Note: the PDK is modified. The flow below ran on ASAP7 with modified .lib files, in which the cells' delays, pin capacitances and power were randomly rescaled. The results are therefore not those of the original ASAP7. The other PDK files (.lef, .gds, wire RC) are unchanged.

File: config.mk
export PLATFORM = asap7
export DESIGN_NAME = stdout_uart_tx
export DESIGN_NICKNAME = d
export VERILOG_FILES = /design/src/rtl/stdout_uart_tx.sv
export SDC_FILE = /design/constraint.sdc
export NUM_CORES = 1
export LEC_CHECK = 0
export ABC_AREA = 1
export BC_NLDM_LIB_FILES = /design/modified/asap7sc7p5t_AO_RVT_FF_nldm_211120.lib /design/modified/asap7sc7p5t_INVBUF_RVT_FF_nldm_220122.lib /design/modified/asap7sc7p5t_OA_RVT_FF_nldm_211120.lib /design/modified/asap7sc7p5t_SIMPLE_RVT_FF_nldm_211120.lib /design/modified/asap7sc7p5t_SEQ_RVT_FF_nldm_220123.lib
export BUFFER_PORTS_ARGS = -buffer_cell BUFx2_ASAP7_75t_R
export CAP_MARGIN = 20
export CORE_MARGIN = 0.5
export CORE_UTILIZATION = 45
export CORNER = BC
export CTS_BUF_LIST = BUFx4_ASAP7_75t_R BUFx8_ASAP7_75t_R BUFx16f_ASAP7_75t_R
export DETAILED_ROUTE_END_ITERATION = 16
export GPL_TIMING_DRIVEN = 0
export PLACE_DENSITY = 0.64
export SLEW_MARGIN = 10
export SYNTH_ARGS = -nofsm -noshare
export SYNTH_HDL_FRONTEND = slang
export SYNTH_SLANG_ARGS = --single-unit
export TNS_END_PERCENT = 30
File: constraint.sdc
# times in ps, capacitances in fF
create_clock -name clk -period 440 [get_ports clk]
set_clock_uncertainty 5 [all_clocks]
set_input_delay 44 -clock clk [delete_from_list [all_inputs] [get_ports clk]]
set_output_delay 44 -clock clk [all_outputs]
set_load 1 [all_outputs]
File: src/rtl/stdout_uart_tx.sv
// stdout_uart_tx
//   Consumer of the core's output-byte strobe. Each strobed byte is pushed
//   into a small FIFO and sent out on tx as 8N1 UART. The core cannot be
//   stalled, so a byte that arrives with no FIFO space is dropped and the
//   sticky overflow flag is raised.
//
// Ports
//   clk         clock, all logic on posedge
//   reset       synchronous reset, active-high
//   stdout      byte from core, valid while stdout_en=1
//   stdout_en   write strobe, one byte per high cycle
//   tx          UART serial line, idle high
//   busy        frame in progress or FIFO non-empty
//   fifo_count  bytes buffered (0..2**FIFO_AW)
//   overflow    sticky drop flag, cleared only by reset
//   tx_done     one-cycle pulse after the last stop-bit cycle
//
// state | meaning
// IDLE  | line high, waiting for a buffered byte
// START | start bit (low) for CLKS_PER_BIT cycles
// DATA  | eight data bits, LSB first
// STOP  | stop bit (high); back-to-back frames reload from here

module stdout_uart_tx #(
  parameter int CLKS_PER_BIT = 16,
  parameter int FIFO_AW      = 4
) (
  input  logic               clk,
  input  logic               reset,
  input  logic [7:0]         stdout,
  input  logic               stdout_en,
  output logic               tx,
  output logic               busy,
  output logic [FIFO_AW:0]   fifo_count,
  output logic               overflow,
  output logic               tx_done
);

  localparam int DEPTH = 2 ** FIFO_AW;
  localparam int CW    = (CLKS_PER_BIT > 2) ? $clog2(CLKS_PER_BIT) : 1;
  localparam logic [CW-1:0]    BAUD_LAST = CW'(CLKS_PER_BIT - 1);
  localparam logic [FIFO_AW:0] FULL      = (FIFO_AW + 1)'(DEPTH);

  typedef enum logic [1:0] {IDLE, START, DATA, STOP} state_e;

  logic [7:0]         mem_q [DEPTH];
  logic [FIFO_AW-1:0] wr_ptr_q, rd_ptr_q;
  logic [FIFO_AW:0]   count_q;
  logic               overflow_q;

  state_e             state_q, state_d;
  logic [CW-1:0]      baud_q, baud_d;
  logic [2:0]         bit_q, bit_d;
  logic [7:0]         shift_q, shift_d;
  logic               tx_q, tx_d;
  logic               done_q, done_d;

  logic baud_end, pop, push, drop;

  assign baud_end = (baud_q == BAUD_LAST);
  // A pop happens either from IDLE or on the last stop-bit cycle, which
  // lets the next frame start with no idle gap.
  assign pop  = (count_q != '0) &&
                ((state_q == IDLE) || ((state_q == STOP) && baud_end));
  // A full FIFO still accepts a byte when a pop frees a slot on the same edge.
  assign push = stdout_en && ((count_q != FULL) || pop);
  assign drop = stdout_en && !push;

  always_comb begin
    state_d = state_q;
    baud_d  = baud_q;
    bit_d   = bit_q;
    shift_d = shift_q;
    done_d  = 1'b0;
    case (state_q)
      IDLE: begin
        if (pop) begin
          shift_d = mem_q[rd_ptr_q];
          baud_d  = '0;
          state_d = START;
        end
      end
      START: begin
        if (baud_end) begin
          baud_d  = '0;
          bit_d   = '0;
          state_d = DATA;
        end else begin
          baud_d = baud_q + CW'(1);
        end
      end
      DATA: begin
        if (baud_end) begin
          baud_d = '0;
          if (bit_q == 3'd7) begin
            state_d = STOP;
          end else begin
            shift_d = shift_q >> 1;
            bit_d   = bit_q + 3'd1;
          end
        end else begin
          baud_d = baud_q + CW'(1);
        end
      end
      STOP: begin
        if (baud_end) begin
          baud_d = '0;
          done_d = 1'b1;
          if (pop) begin
            shift_d = mem_q[rd_ptr_q];
            state_d = START;
          end else begin
            state_d = IDLE;
          end
        end else begin
          baud_d = baud_q + CW'(1);
        end
      end
      default: state_d = IDLE;
    endcase
  end

  // tx is registered from the upcoming state so it changes on the same edge
  // as the state it belongs to.
  always_comb begin
    tx_d = 1'b1;
    if (state_d == START) begin
      tx_d = 1'b0;
    end else if (state_d == DATA) begin
      tx_d = shift_d[0];
    end
  end

  always_ff @(posedge clk) begin
    if (push) begin
      mem_q[wr_ptr_q] <= stdout;
    end
  end

  always_ff @(posedge clk) begin
    if (reset) begin
      wr_ptr_q   <= '0;
      rd_ptr_q   <= '0;
      count_q    <= '0;
      overflow_q <= 1'b0;
    end else begin
      if (push) wr_ptr_q <= wr_ptr_q + FIFO_AW'(1);
      if (pop)  rd_ptr_q <= rd_ptr_q + FIFO_AW'(1);
      case ({push, pop})
        2'b10:   count_q <= count_q + (FIFO_AW + 1)'(1);
        2'b01:   count_q <= count_q - (FIFO_AW + 1)'(1);
        default: count_q <= count_q;
      endcase
      if (drop) overflow_q <= 1'b1;
    end
  end

  always_ff @(posedge clk) begin
    if (reset) begin
      state_q <= IDLE;
      baud_q  <= '0;
      bit_q   <= '0;
      shift_q <= '0;
      tx_q    <= 1'b1;
      done_q  <= 1'b0;
    end else begin
      state_q <= state_d;
      baud_q  <= baud_d;
      bit_q   <= bit_d;
      shift_q <= shift_d;
      tx_q    <= tx_d;
      done_q  <= done_d;
    end
  end

  assign tx         = tx_q;
  assign tx_done    = done_q;
  assign overflow   = overflow_q;
  assign fifo_count = count_q;
  assign busy       = (state_q != IDLE) || (count_q != '0);

endmodule

File: asap7_excerpts/config.mk
# Some lines of asap7/config.mk
# A value set with ?= is a default, which the design's own settings replace.
export DONT_USE_CELLS          = *x1p*_ASAP7* *xp*_ASAP7*
export DONT_USE_CELLS          += SDF* ICG*
export IO_PLACER_H             ?= M4
export IO_PLACER_V             ?= M5
export MIN_ROUTING_LAYER       ?= M2
export MIN_CLK_ROUTING_LAYER   ?= M4
export MAX_ROUTING_LAYER       ?= M7
File: asap7_excerpts/tech.lef
# Some lines of asap7/lef/asap7_tech_1x_201209.lef
LAYER M2
  TYPE ROUTING ;
  DIRECTION HORIZONTAL ;
  WIDTH 0.018 ;
  PITCH 0.045 0.036 ;
END M2
LAYER M3
  TYPE ROUTING ;
  DIRECTION VERTICAL ;
  PITCH 0.036 ;
  WIDTH 0.018 ;
END M3
LAYER M4
  TYPE ROUTING ;
  DIRECTION HORIZONTAL ;
  PITCH 0.048 ;
  WIDTH 0.024 ;
END M4
LAYER M5
  TYPE ROUTING ;
  DIRECTION VERTICAL ;
  PITCH 0.048 ;
  WIDTH 0.024 ;
END M5
LAYER M6
  TYPE ROUTING ;
  DIRECTION HORIZONTAL ;
  PITCH 0.064 ;
  WIDTH 0.032 ;
END M6
LAYER M7
  TYPE ROUTING ;
  DIRECTION VERTICAL ;
  PITCH 0.064 ;
  WIDTH 0.032 ;
  TYPE ROUTING ;
  DIRECTION VERTICAL ;
END M7
# Some lines of asap7/lef/asap7sc7p5t_28_R_1x_220121a.lef
SITE asap7sc7p5t
  CLASS CORE ;
  SIZE 0.054 BY 0.270 ;
END asap7sc7p5t
File: asap7_excerpts/setRC.tcl
# Some lines of asap7/setRC.tcl
# kohm/um and fF/um, for estimates until the routed wires are extracted.
set_layer_rc -layer M2 -resistance 4.62311E-02 -capacitance 1.84542E-01
set_layer_rc -layer M3 -resistance 3.63251E-02 -capacitance 1.53955E-01
set_layer_rc -layer M4 -resistance 2.03083E-02 -capacitance 1.89434E-01
set_layer_rc -layer M5 -resistance 1.93005E-02 -capacitance 1.71593E-01
set_layer_rc -layer M6 -resistance 1.18619E-02 -capacitance 1.76146E-01
set_layer_rc -layer M7 -resistance 1.25311E-02 -capacitance 1.47030E-01
set_wire_rc -signal -resistance 3.23151E-02 -capacitance 1.73323E-01
set_wire_rc -clock -resistance 5.13971E-02 -capacitance 1.44549E-01
File: asap7_excerpts/modified/cells.lib
/* modified .lib: these are not the original PDK's values */
/* Excerpt of the modified library that the flow read. It holds, for a selection of cell families,
   the type with the most instances after synthesis. It also covers part of the worst setup path
   after synthesis. Some of that path's arcs have their delay table, with only the index points near
   the path's slews and loads. Where several tables fit an arc's edges, the slowest sets its delay;
   tables that set no delay on this path are left out. Further tables are examples, with their first
   few index points only. All files have the units and conditions of the first. Everything else is
   left out. */
/* /design/modified/asap7sc7p5t_AO_RVT_FF_nldm_211120.lib (modified) */
library (asap7sc7p5t_AO_RVT_FF_nldm_211120) {
  delay_model : table_lookup;
  capacitive_load_unit (1,ff);
  leakage_power_unit : "1pW";
  time_unit : "1ps";
  voltage_unit : "1V";
  input_threshold_pct_fall : 50;
  input_threshold_pct_rise : 50;
  nom_voltage : 0.77;
  output_threshold_pct_fall : 50;
  output_threshold_pct_rise : 50;
  slew_lower_threshold_pct_fall : 10;
  slew_lower_threshold_pct_rise : 10;
  slew_upper_threshold_pct_fall : 90;
  slew_upper_threshold_pct_rise : 90;
  lu_table_template (delay_template_7x7_x1) {
    variable_1 : input_net_transition;
    variable_2 : total_output_net_capacitance;
  }
  power_lut_template (power_template_7x7_x1) {
    variable_1 : input_transition_time;
    variable_2 : total_output_net_capacitance;
  }
  cell (AO21x1_ASAP7_75t_R) {
    area : 0.08748;
    leakage_power () {
      value : 38.5471;
    }
    pin (Y) {
      direction : output;
      function : "(A1 * A2) + (B)";
      timing () {
        related_pin : "A1";
        timing_sense : positive_unate;
        timing_type : combinational;
        cell_rise (delay_template_7x7_x1) {
          index_1 ("5, 10, 20");
          index_2 ("0.72, 1.44");
          values ( \
            "12.1824, 14.4298", \
            "13.0499, 15.3009", \
            "14.4861, 16.7783" \
          );
        }
      }
      internal_power () {
        related_pin : "B";
        when : "(!A1 * !A2)";
        rise_power (power_template_7x7_x1) {
          index_1 ("5, 10");
          index_2 ("0.72, 1.44");
          values ( \
            "0.169406, 0.177375", \
            "0.161272, 0.167829" \
          );
        }
      }
    }
    pin (A1) {
      direction : input;
      capacitance : 0.496006;
      rise_capacitance : 0.496006;
      fall_capacitance : 0.489278;
    }
    pin (A2) {
      direction : input;
      capacitance : 0.507338;
      rise_capacitance : 0.507338;
      fall_capacitance : 0.507201;
    }
    pin (B) {
      direction : input;
      capacitance : 0.50757;
      rise_capacitance : 0.501454;
      fall_capacitance : 0.50757;
    }
  }
}
/* /design/modified/asap7sc7p5t_INVBUF_RVT_FF_nldm_220122.lib (modified) */
library (asap7sc7p5t_INVBUF_RVT_FF_nldm_211120) {
  lu_table_template (delay_template_7x7_x1) {
    variable_1 : input_net_transition;
    variable_2 : total_output_net_capacitance;
  }
  cell (BUFx2_ASAP7_75t_R) {
    area : 0.0729;
    leakage_power () {
      value : 38.2706;
    }
    pin (Y) {
      direction : output;
      function : "A";
      timing () {
        related_pin : "A";
        timing_sense : positive_unate;
        timing_type : combinational;
        cell_rise (delay_template_7x7_x1) {
          index_1 ("5, 10, 20");
          index_2 ("5.76, 11.52, 23.04");
          values ( \
            "13.8578, 19.445, 30.4285", \
            "14.9656, 20.5518, 31.5323", \
            "16.9152, 22.5006, 33.4889" \
          );
        }
      }
    }
    pin (A) {
      direction : input;
      capacitance : 0.461634;
      rise_capacitance : 0.461634;
      fall_capacitance : 0.461365;
    }
  }
  cell (INVx1_ASAP7_75t_R) {
    area : 0.04374;
    leakage_power () {
      value : 12.3942;
    }
    pin (Y) {
      direction : output;
      function : "!A";
      timing () {
        related_pin : "A";
        timing_sense : negative_unate;
        timing_type : combinational;
        cell_fall (delay_template_7x7_x1) {
          index_1 ("10, 20, 40, 80, 160");
          index_2 ("0.72, 1.44, 2.88, 5.76, 11.52");
          values ( \
            "7.09252, 9.52405, 13.6436, 21.5695, 37.5068", \
            "8.92968, 12.1922, 17.2307, 25.499, 41.3225", \
            "11.2212, 15.62, 22.4332, 32.6999, 49.0883", \
            "13.9273, 19.83, 28.8252, 42.7523, 63.642", \
            "16.8526, 24.7259, 36.7955, 55.0124, 83.3261" \
          );
        }
      }
    }
    pin (A) {
      direction : input;
      capacitance : 0.594833;
      rise_capacitance : 0.5948;
      fall_capacitance : 0.594833;
    }
  }
}
/* /design/modified/asap7sc7p5t_OA_RVT_FF_nldm_211120.lib (modified) */
library (asap7sc7p5t_OA_RVT_FF_nldm_211120) {
  lu_table_template (delay_template_7x7_x1) {
    variable_1 : input_net_transition;
    variable_2 : total_output_net_capacitance;
  }
  power_lut_template (power_template_7x7_x1) {
    variable_1 : input_transition_time;
    variable_2 : total_output_net_capacitance;
  }
  cell (OA21x2_ASAP7_75t_R) {
    area : 0.10206;
    leakage_power () {
      value : 53.2769;
    }
    pin (Y) {
      direction : output;
      function : "(A1 * B) + (A2 * B)";
      timing () {
        related_pin : "B";
        timing_sense : positive_unate;
        timing_type : combinational;
        when : "(A1 * !A2)";
        cell_rise (delay_template_7x7_x1) {
          index_1 ("5, 10");
          index_2 ("1.44, 2.88, 5.76");
          values ( \
            "11.6788, 13.5155, 16.6681", \
            "12.3399, 14.1754, 17.3282" \
          );
        }
      }
      internal_power () {
        related_pin : "B";
        when : "(!A1 * A2)";
        rise_power (power_template_7x7_x1) {
          index_1 ("5, 10");
          index_2 ("1.44, 2.88, 5.76");
          values ( \
            "0.227733, 0.238272, 0.250016", \
            "0.221545, 0.231384, 0.243753" \
          );
        }
      }
    }
    pin (A1) {
      direction : input;
      capacitance : 0.661642;
      rise_capacitance : 0.652828;
      fall_capacitance : 0.661642;
    }
    pin (A2) {
      direction : input;
      capacitance : 0.693884;
      rise_capacitance : 0.693884;
      fall_capacitance : 0.69381;
    }
    pin (B) {
      direction : input;
      capacitance : 0.680863;
      rise_capacitance : 0.680863;
      fall_capacitance : 0.6733;
    }
  }
}
/* /design/modified/asap7sc7p5t_SIMPLE_RVT_FF_nldm_211120.lib (modified) */
library (asap7sc7p5t_SIMPLE_RVT_FF_nldm_250407) {
  lu_table_template (delay_template_7x7) {
    variable_1 : input_net_transition;
    variable_2 : total_output_net_capacitance;
  }
  cell (AND3x1_ASAP7_75t_R) {
    area : 0.08748;
    cell_leakage_power : 23.8585;
    leakage_power () {
      value : 23.8585;
    }
    pin (Y) {
      direction : output;
      function : "(A * B * C)";
      timing () {
        related_pin : "A";
        timing_sense : positive_unate;
        timing_type : combinational;
        cell_rise (delay_template_7x7) {
          index_1 ("5, 10");
          index_2 ("0.72, 1.44");
          values ( \
            "11.3844, 13.2347", \
            "12.292, 14.132" \
          );
        }
      }
    }
    pin (A) {
      direction : input;
      capacitance : 0.601056;
      rise_capacitance : 0.600228;
      fall_capacitance : 0.601056;
    }
    pin (B) {
      direction : input;
      capacitance : 0.563451;
      rise_capacitance : 0.563451;
      fall_capacitance : 0.553174;
    }
    pin (C) {
      direction : input;
      capacitance : 0.593784;
      rise_capacitance : 0.593784;
      fall_capacitance : 0.5828;
    }
  }
  cell (FAx1_ASAP7_75t_R) {
    area : 0.20412;
    cell_leakage_power : 59.6263;
    leakage_power () {
      value : 59.6263;
    }
    pin (CON) {
      direction : output;
      function : "(!A * !B) + (!A * !CI) + (!B * !CI)";
      timing () {
        related_pin : "CI";
        timing_sense : negative_unate;
        timing_type : combinational;
        when : "(!A * B)";
        cell_rise (delay_template_7x7) {
          index_1 ("10, 20");
          index_2 ("0.72, 1.44, 2.88");
          values ( \
            "16.0922, 20.3121, 28.5477", \
            "19.4205, 23.6214, 31.8656" \
          );
        }
      }
    }
    pin (SN) {
      direction : output;
      function : "(A * B * !CI) + (A * !B * CI) + (!A * B * CI) + (!A * !B * !CI)";
    }
    pin (A) {
      direction : input;
      capacitance : 1.71636;
      rise_capacitance : 1.71636;
      fall_capacitance : 1.71478;
    }
    pin (B) {
      direction : input;
      capacitance : 1.88326;
      rise_capacitance : 1.88052;
      fall_capacitance : 1.88326;
    }
    pin (CI) {
      direction : input;
      capacitance : 1.38708;
      rise_capacitance : 1.38519;
      fall_capacitance : 1.38708;
    }
  }
  cell (NAND2x1_ASAP7_75t_R) {
    area : 0.08748;
    cell_leakage_power : 29.2091;
    leakage_power () {
      value : 29.2091;
    }
    pin (Y) {
      direction : output;
      function : "(!A) + (!B)";
      timing () {
        related_pin : "A";
        timing_sense : negative_unate;
        timing_type : combinational;
        cell_rise (delay_template_7x7) {
          index_1 ("5, 10, 20");
          index_2 ("0.72, 1.44");
          values ( \
            "10.0039, 12.5868", \
            "12.1182, 14.7166", \
            "15.8596, 18.9513" \
          );
        }
      }
    }
    pin (A) {
      direction : input;
      capacitance : 1.29478;
      rise_capacitance : 1.29478;
      fall_capacitance : 1.25437;
    }
    pin (B) {
      direction : input;
      capacitance : 1.29666;
      rise_capacitance : 1.29473;
      fall_capacitance : 1.29666;
    }
  }
  cell (NOR2x1_ASAP7_75t_R) {
    area : 0.08748;
    cell_leakage_power : 19.2666;
    leakage_power () {
      value : 19.2666;
    }
    pin (Y) {
      direction : output;
      function : "(!A * !B)";
      timing () {
        related_pin : "A";
        timing_sense : negative_unate;
        timing_type : combinational;
        cell_rise (delay_template_7x7) {
          index_1 ("5, 10");
          index_2 ("0.72, 1.44");
          values ( \
            "8.10003, 10.3552", \
            "9.55497, 11.8821" \
          );
        }
      }
    }
    pin (A) {
      direction : input;
      capacitance : 0.980496;
      rise_capacitance : 0.947475;
      fall_capacitance : 0.980496;
    }
    pin (B) {
      direction : input;
      capacitance : 0.993771;
      rise_capacitance : 0.993771;
      fall_capacitance : 0.992007;
    }
  }
  cell (OR4x1_ASAP7_75t_R) {
    area : 0.10206;
    cell_leakage_power : 38.9254;
    leakage_power () {
      value : 38.9254;
    }
    pin (Y) {
      direction : output;
      function : "(A) + (B) + (C) + (D)";
      timing () {
        related_pin : "A";
        timing_sense : positive_unate;
        timing_type : combinational;
        cell_rise (delay_template_7x7) {
          index_1 ("5, 10");
          index_2 ("0.72, 1.44");
          values ( \
            "7.45113, 8.98959", \
            "8.51577, 10.0561" \
          );
        }
      }
    }
    pin (A) {
      direction : input;
      capacitance : 0.689777;
      rise_capacitance : 0.689777;
      fall_capacitance : 0.688149;
    }
    pin (B) {
      direction : input;
      capacitance : 0.644327;
      rise_capacitance : 0.632251;
      fall_capacitance : 0.644327;
    }
    pin (C) {
      direction : input;
      capacitance : 0.642951;
      rise_capacitance : 0.629649;
      fall_capacitance : 0.642951;
    }
    pin (D) {
      direction : input;
      capacitance : 0.661965;
      rise_capacitance : 0.647504;
      fall_capacitance : 0.661965;
    }
  }
  cell (XOR2x2_ASAP7_75t_R) {
    area : 0.16038;
    cell_leakage_power : 93.0548;
    leakage_power () {
      value : 93.0548;
    }
    pin (Y) {
      direction : output;
      function : "(A * !B) + (!A * B)";
      timing () {
        related_pin : "B";
        timing_sense : non_unate;
        timing_type : combinational;
        cell_rise (delay_template_7x7) {
          index_1 ("5, 10, 20, 40");
          index_2 ("1.44, 2.88");
          values ( \
            "21.6182, 24.0008", \
            "23.1068, 25.4962", \
            "25.8006, 28.1879", \
            "29.8308, 32.2074" \
          );
        }
      }
    }
    pin (A) {
      direction : input;
      capacitance : 0.906202;
      rise_capacitance : 0.836034;
      fall_capacitance : 0.906202;
    }
    pin (B) {
      direction : input;
      capacitance : 0.984383;
      rise_capacitance : 0.984383;
      fall_capacitance : 0.978432;
    }
  }
}
/* /design/modified/asap7sc7p5t_SEQ_RVT_FF_nldm_220123.lib (modified) */
library (asap7sc7p5t_SEQ_RVT_FF_nldm_220123) {
  lu_table_template (delay_template_7x7) {
    variable_1 : input_net_transition;
    variable_2 : total_output_net_capacitance;
  }
  power_lut_template (passive_power_template_7x1) {
    variable_1 : input_transition_time;
  }
  cell (DFFHQNx1_ASAP7_75t_R) {
    area : 0.2916;
    leakage_power () {
      value : 58.7722;
    }
    pin (QN) {
      direction : output;
      function : "IQN";
      timing () {
        related_pin : "CLK";
        timing_sense : non_unate;
        timing_type : rising_edge;
        cell_rise (delay_template_7x7) {
          index_1 ("5, 10");
          index_2 ("2.88, 5.76, 11.52");
          values ( \
            "50.6142, 61.4629, 80.4533", \
            "52.4459, 63.3191, 82.325" \
          );
        }
      }
    }
    pin (CLK) {
      direction : input;
      capacitance : 0.438488;
      rise_capacitance : 0.434657;
      fall_capacitance : 0.438488;
      internal_power () {
        when : "(!D * !QN)";
        fall_power (passive_power_template_7x1) {
          index_1 ("5, 10");
          values ( \
            "0.554753, 0.550275" \
          );
        }
      }
    }
    pin (D) {
      direction : input;
      capacitance : 0.521934;
      rise_capacitance : 0.521934;
      fall_capacitance : 0.520175;
    }
    ff (IQN,IQNN) {
      clocked_on : "CLK";
      next_state : "!D";
    }
  }
}
# results with the modified .lib
# Use of the excerpt's cells after synthesis
synth_cell_usage:
  columns: ["cell", "count", "area_um2"]
  rows:
  - ["DFFHQNx1", 165, 48.114]
  - ["AO21x1", 151, 13.209]
  - ["OA21x2", 145, 14.799]
  - ["NAND2x1", 140, 12.247]
  - ["BUFx2", 56, 4.082]
  - ["INVx1", 50, 2.187]
  - ["AND3x1", 21, 1.837]
  - ["OR4x1", 17, 1.735]
  - ["NOR2x1", 15, 1.312]
  - ["XOR2x2", 3, 0.481]
  - ["FAx1", 2, 0.408]
  - ["types not in the excerpt (17)", 141, 16.650]
  - ["all cells", 906, 117.063]

# Slew, load and delay along the worst setup path after synthesis
# No wires, ideal clock.
synth_launch:
  path_kind: "reg2reg"
  launch_clk_at_ps: 0.0
synth_arcs:
  columns: ["cell", "pins", "edge_in_out", "in_slew_ps", "fanout", "load_cap_fF", "cell_delay_ps"]
  rows:
  - ["DFFHQNx1", "CLK->QN", "rise->rise", 0.0, 5, 3.16, 49.8]
  - ["AND2x2", "B->Y", "rise->rise", 32.7, 3, 1.72, 15.2]
  - ["AND3x1", "A->Y", "rise->rise", 7.0, 1, 0.46, 11.1]
  - ["BUFx2", "A->Y", "rise->rise", 5.8, 7, 6.02, 14.3]
  - ["INVx1", "A->Y", "rise->fall", 14.9, 6, 3.94, 18.4]
  - ["AND3x1", "C->Y", "fall->fall", 26.4, 1, 0.46, 11.7]
  - ["BUFx2", "A->Y", "fall->fall", 3.9, 4, 4.77, 12.8]
  - ["FAx1", "CI->CON", "fall->rise", 10.7, 3, 1.85, 22.9]
  - ["INVx1", "A->Y", "rise->fall", 41.3, 1, 1.39, 15.4]
  - ["FAx1", "CI->CON", "fall->rise", 19.1, 1, 0.98, 20.7]
  - ["XOR2x2", "B->Y", "rise->rise", 31.7, 1, 0.98, 27.4]
  - ["XOR2x2", "B->Y", "rise->rise", 7.3, 1, 0.65, 21.0]
  - ["OA21x2", "A1->Y", "rise->rise", 6.1, 1, 0.68, 10.6]
  - ["OA21x2", "B->Y", "rise->rise", 5.1, 1, 0.52, 10.5]
synth_path_end:
  arrival_time_ps: 261.9
  required_ps: 417.3
  setup_slack_ps: 155.5

# results with the modified .lib
==> impl_metrics.tcl <==
set metrics [dict create \
    status "complete, no violations" \
    post-route-period-util_pct 68.1 \
    cts-root-buf "BUFx4" \
    dr_wl_m4_um 162 \
    grt.total_usage_pct 10.6 \
    drc_errors 0 \
    instances_no_fill 1072 \
    finalHoldViolCount 0 \
    setup_viol 0 \
    core_area_um2 255 \
    cts.path.max_buffers 2 \
    netlist_area_um2 117 \
    clock_sinks 165 \
    syn_area_per_cell_um2 0.129 \
    die_h_um 17.1 \
    r2r_end "fifo_count[3]$_SDFFE_PP0P_" \
    setup_tns_ps 0 \
    gp_congestion 0.579 \
    rsz0062_at_grt "false" \
    drv_slew 0 \
    end_kind "flop" \
    worstSetupPathType "reg -> reg" \
    setup.worst_path.end "fifo_count[3]$_SDFFE_PP0P_" \
    placed_cells 1034 \
    row_count 59 \
    firstDrtPassIters 4 \
    viasPerCell 7.36 \
    slew_headroom_pct 76.2 \
    fmax_ghz 3.34 \
    dieArea_um2 293 \
    path_max_fanout 7 \
    drt_iter0_drc 123 \
    insertion_delay_ps 51 \
    dr_wl_m3_um 1270 \
    fin_nets 955 \
    port_buffers 10 \
    synth_top_area_share_pct 41.1 \
    htreeDepth 4 \
    synthTopCellsByArea "DFFHQNx1 (41%), OA21x2 (13%), AO21x1 (11%)" \
    grt.overflow.total 0 \
    synthDistinctLibCells 28 \
    first_global_vias 7046 \
    totalWireLength_um 2550 \
    leakagePower_nw 37.5 \
    drive_gt1_share_pct 32.4 \
    use_m2_pct 25.9 \
    use_m4_pct 2.57 \
    m3_usage_pct 21.5 \
    yosysSeqAreaShare_pct 41.1 \
    grt_pass1_wl_um 3880 \
    yosysTopAreaCell "DFFHQNx1" \
    gr-max-usage-layer "M2" \
    peakVddDrop_uv 6940 \
    cts-resized-gates 0 \
    start_util_pct 45.8 \
    r2r-start "fifo_count[3]$_SDFFE_PP0P_" \
    cts_buffers 17 \
    cts_tree "built" \
    ys_ff_latch 165 \
    hpwl_um 1800 \
    syn_inst 906 \
    final_util_pct 50.6 \
    critPathLaunch "fifo_count[3]$_SDFFE_PP0P_" \
    worstPathRequired_ps 473 \
    tightestPinTransition_ps 76.2 \
    path_clk_slew_ps 9 \
    grt_max_degree 17 \
    detail_route.wl_per_cell_um 2.38 \
    ys_warn_count 1 \
    p_per_area_mw_per_mm2 17000 \
    min_period_ps 299 \
    start_kind "flop" \
    cap_violations 0 \
    syn-num-nets 919 \
    vias 7885 \
    wl_m2_um 1100 \
    hold_path_class "in -> reg" \
    postRouteAntennaNets 0 \
    ff2ff_path_depth 13 \
    io_pins 20 \
    die_x_um 17.1 \
    r2r_slack_ps 141 \
    n_antenna_cell 0 \
    area_delta_synth_final_pct 10.4 \
    worstPathArrival_ps 333 \
    fill_cells 1295 \
]
## per-layer routing
metal,share of wire [%],vias to the layer above
M3,50,308
M2,43,4439
M7,0,-
M5,0.98,0
M4,6.3,29
M1,-,3109
M6,0,0
## power breakdown
part	internal [mW]	switching (mW)	total (mW)
sequential	0.548	0.0629	0.611
combinational	0.454	0.408	0.862
clock	0.483	0.242	0.725
total	1.49	0.712	2.20
## per-stage QoR
step                      hold WS [ps]  power, mW  worst slack (ps)  cell area [um^2]
after global placement            35.2       1.48               139               121
after floorplan                   33.3       1.36               155               117
after CTS                        0.487       2.20               141               129
after global routing              3.44       2.26               131               129
final                             4.60       2.20               141               129
after detailed placement          34.9       1.48               137               121
## Yosys cell counts (all sizes together)
master / n
OR3: 4
XOR2: 3
AND4: 2
OR4: 17
OAI21: 42
AOI22: 2
OR2: 5
BUF: 82
NOR2: 16
FA: 2
AND3: 21
AOI21: 30
OA211: 3
AND2: 17
AO22: 2
DFFHQN: 165
INV: 55
OA21: 145
NAND2: 140
AO21: 151
AOI211: 1
AO32: 1
## flip-flops by register name (all words and copies together), names as in the netlist, 2 cells and up, named ones only
name        flops
bit_q           3
mem_q         128
shift_q         8
rd_ptr_q        4
state_q         2
baud_q          4
wr_ptr_q        4
fifo_count      5
## critical path, stage by stage, from the launching register on
cell,delay [ps]
DFFHQNx1,55
AND2x2,16
AND3x1,12
BUFx2,15
INVx1,23
AND3x1,13
BUFx2,13
FAx1,25
INVx1,16
FAx1,22
XOR2x2,28
XOR2x2,21
OA21x2,11
OA21x2,11
## final cells by class
type	instances	area [um^2]	share of cell area (%)
Timing Repair Buffer	17	1.24	0.959
Clock inverter	14	2.25	1.74
Tap cell	118	3.44	2.66
Buffer	82	8.05	6.23
Sequential cell	165	48.1	37.2
Multi-Input combinational cell	604	58.4	45.2
Clock buffer	17	5.23	4.05
Inverter	55	2.48	1.92
## cells by family (layout without fill, tap and decap cells)
logic type,Yosys count,after routing,share of synthesized area (%)
compound gates,377,377,32.1
xor+xnor,3,3,0.411
fa+ha+maj,2,2,0.349
buf+inv,137,185,8.99
flops,165,165,41.1
simple gates,222,222,17.0
## repair_timing
action / in CTS / in global routing
hold buffers: 5 / 2
endpoints found under the hold margin: 12 / 5
setup buffers: 0 / 0
## cell usage in the layout, fill, tap and decap left out, types with 2 or more instances in the layout
cell type / n
NOR2x1: 15
OR2x6: 2
AOI21x1: 30
BUFx12f: 7
AND4x1: 2
BUFx2: 73
INVx1: 50
OR2x2: 3
AND3x1: 21
AOI22x1: 2
OR3x1: 4
INVx3: 3
CKINVDCx5p33: 3
AO21x1: 151
OAI21x1: 42
OR4x1: 17
FAx1: 2
XOR2x2: 3
OA211x2: 3
AO22x1: 2
AND2x2: 17
NAND2x1: 140
INVx5: 5
BUFx6f: 8
INVx2: 6
DFFHQNx1: 165
BUFx16f: 16
BUFx3: 11
OA21x2: 145
## worst min-delay path by stage
stage / start / to / slack, ps / depth (start not counted)
6_report: reset / bit_q[2]$_SDFFE_PP0P_ / 5 / 3
5_1_grt: stdout[0] / mem_q[10][0]$_DFFE_PP_ / 3 / 2
4_1_cts: stdout[3] / mem_q[10][3]$_DFFE_PP_ / 0.5 / 2
3_5_place_dp: bit_q[2]$_SDFFE_PP0P_ / bit_q[2]$_SDFFE_PP0P_ / 35 / 1
3_3_place_gp: bit_q[2]$_SDFFE_PP0P_ / bit_q[2]$_SDFFE_PP0P_ / 35 / 1
2_1_floorplan: bit_q[2]$_SDFFE_PP0P_ / bit_q[2]$_SDFFE_PP0P_ / 33 / 1
(Power assumes the default switching activity.)
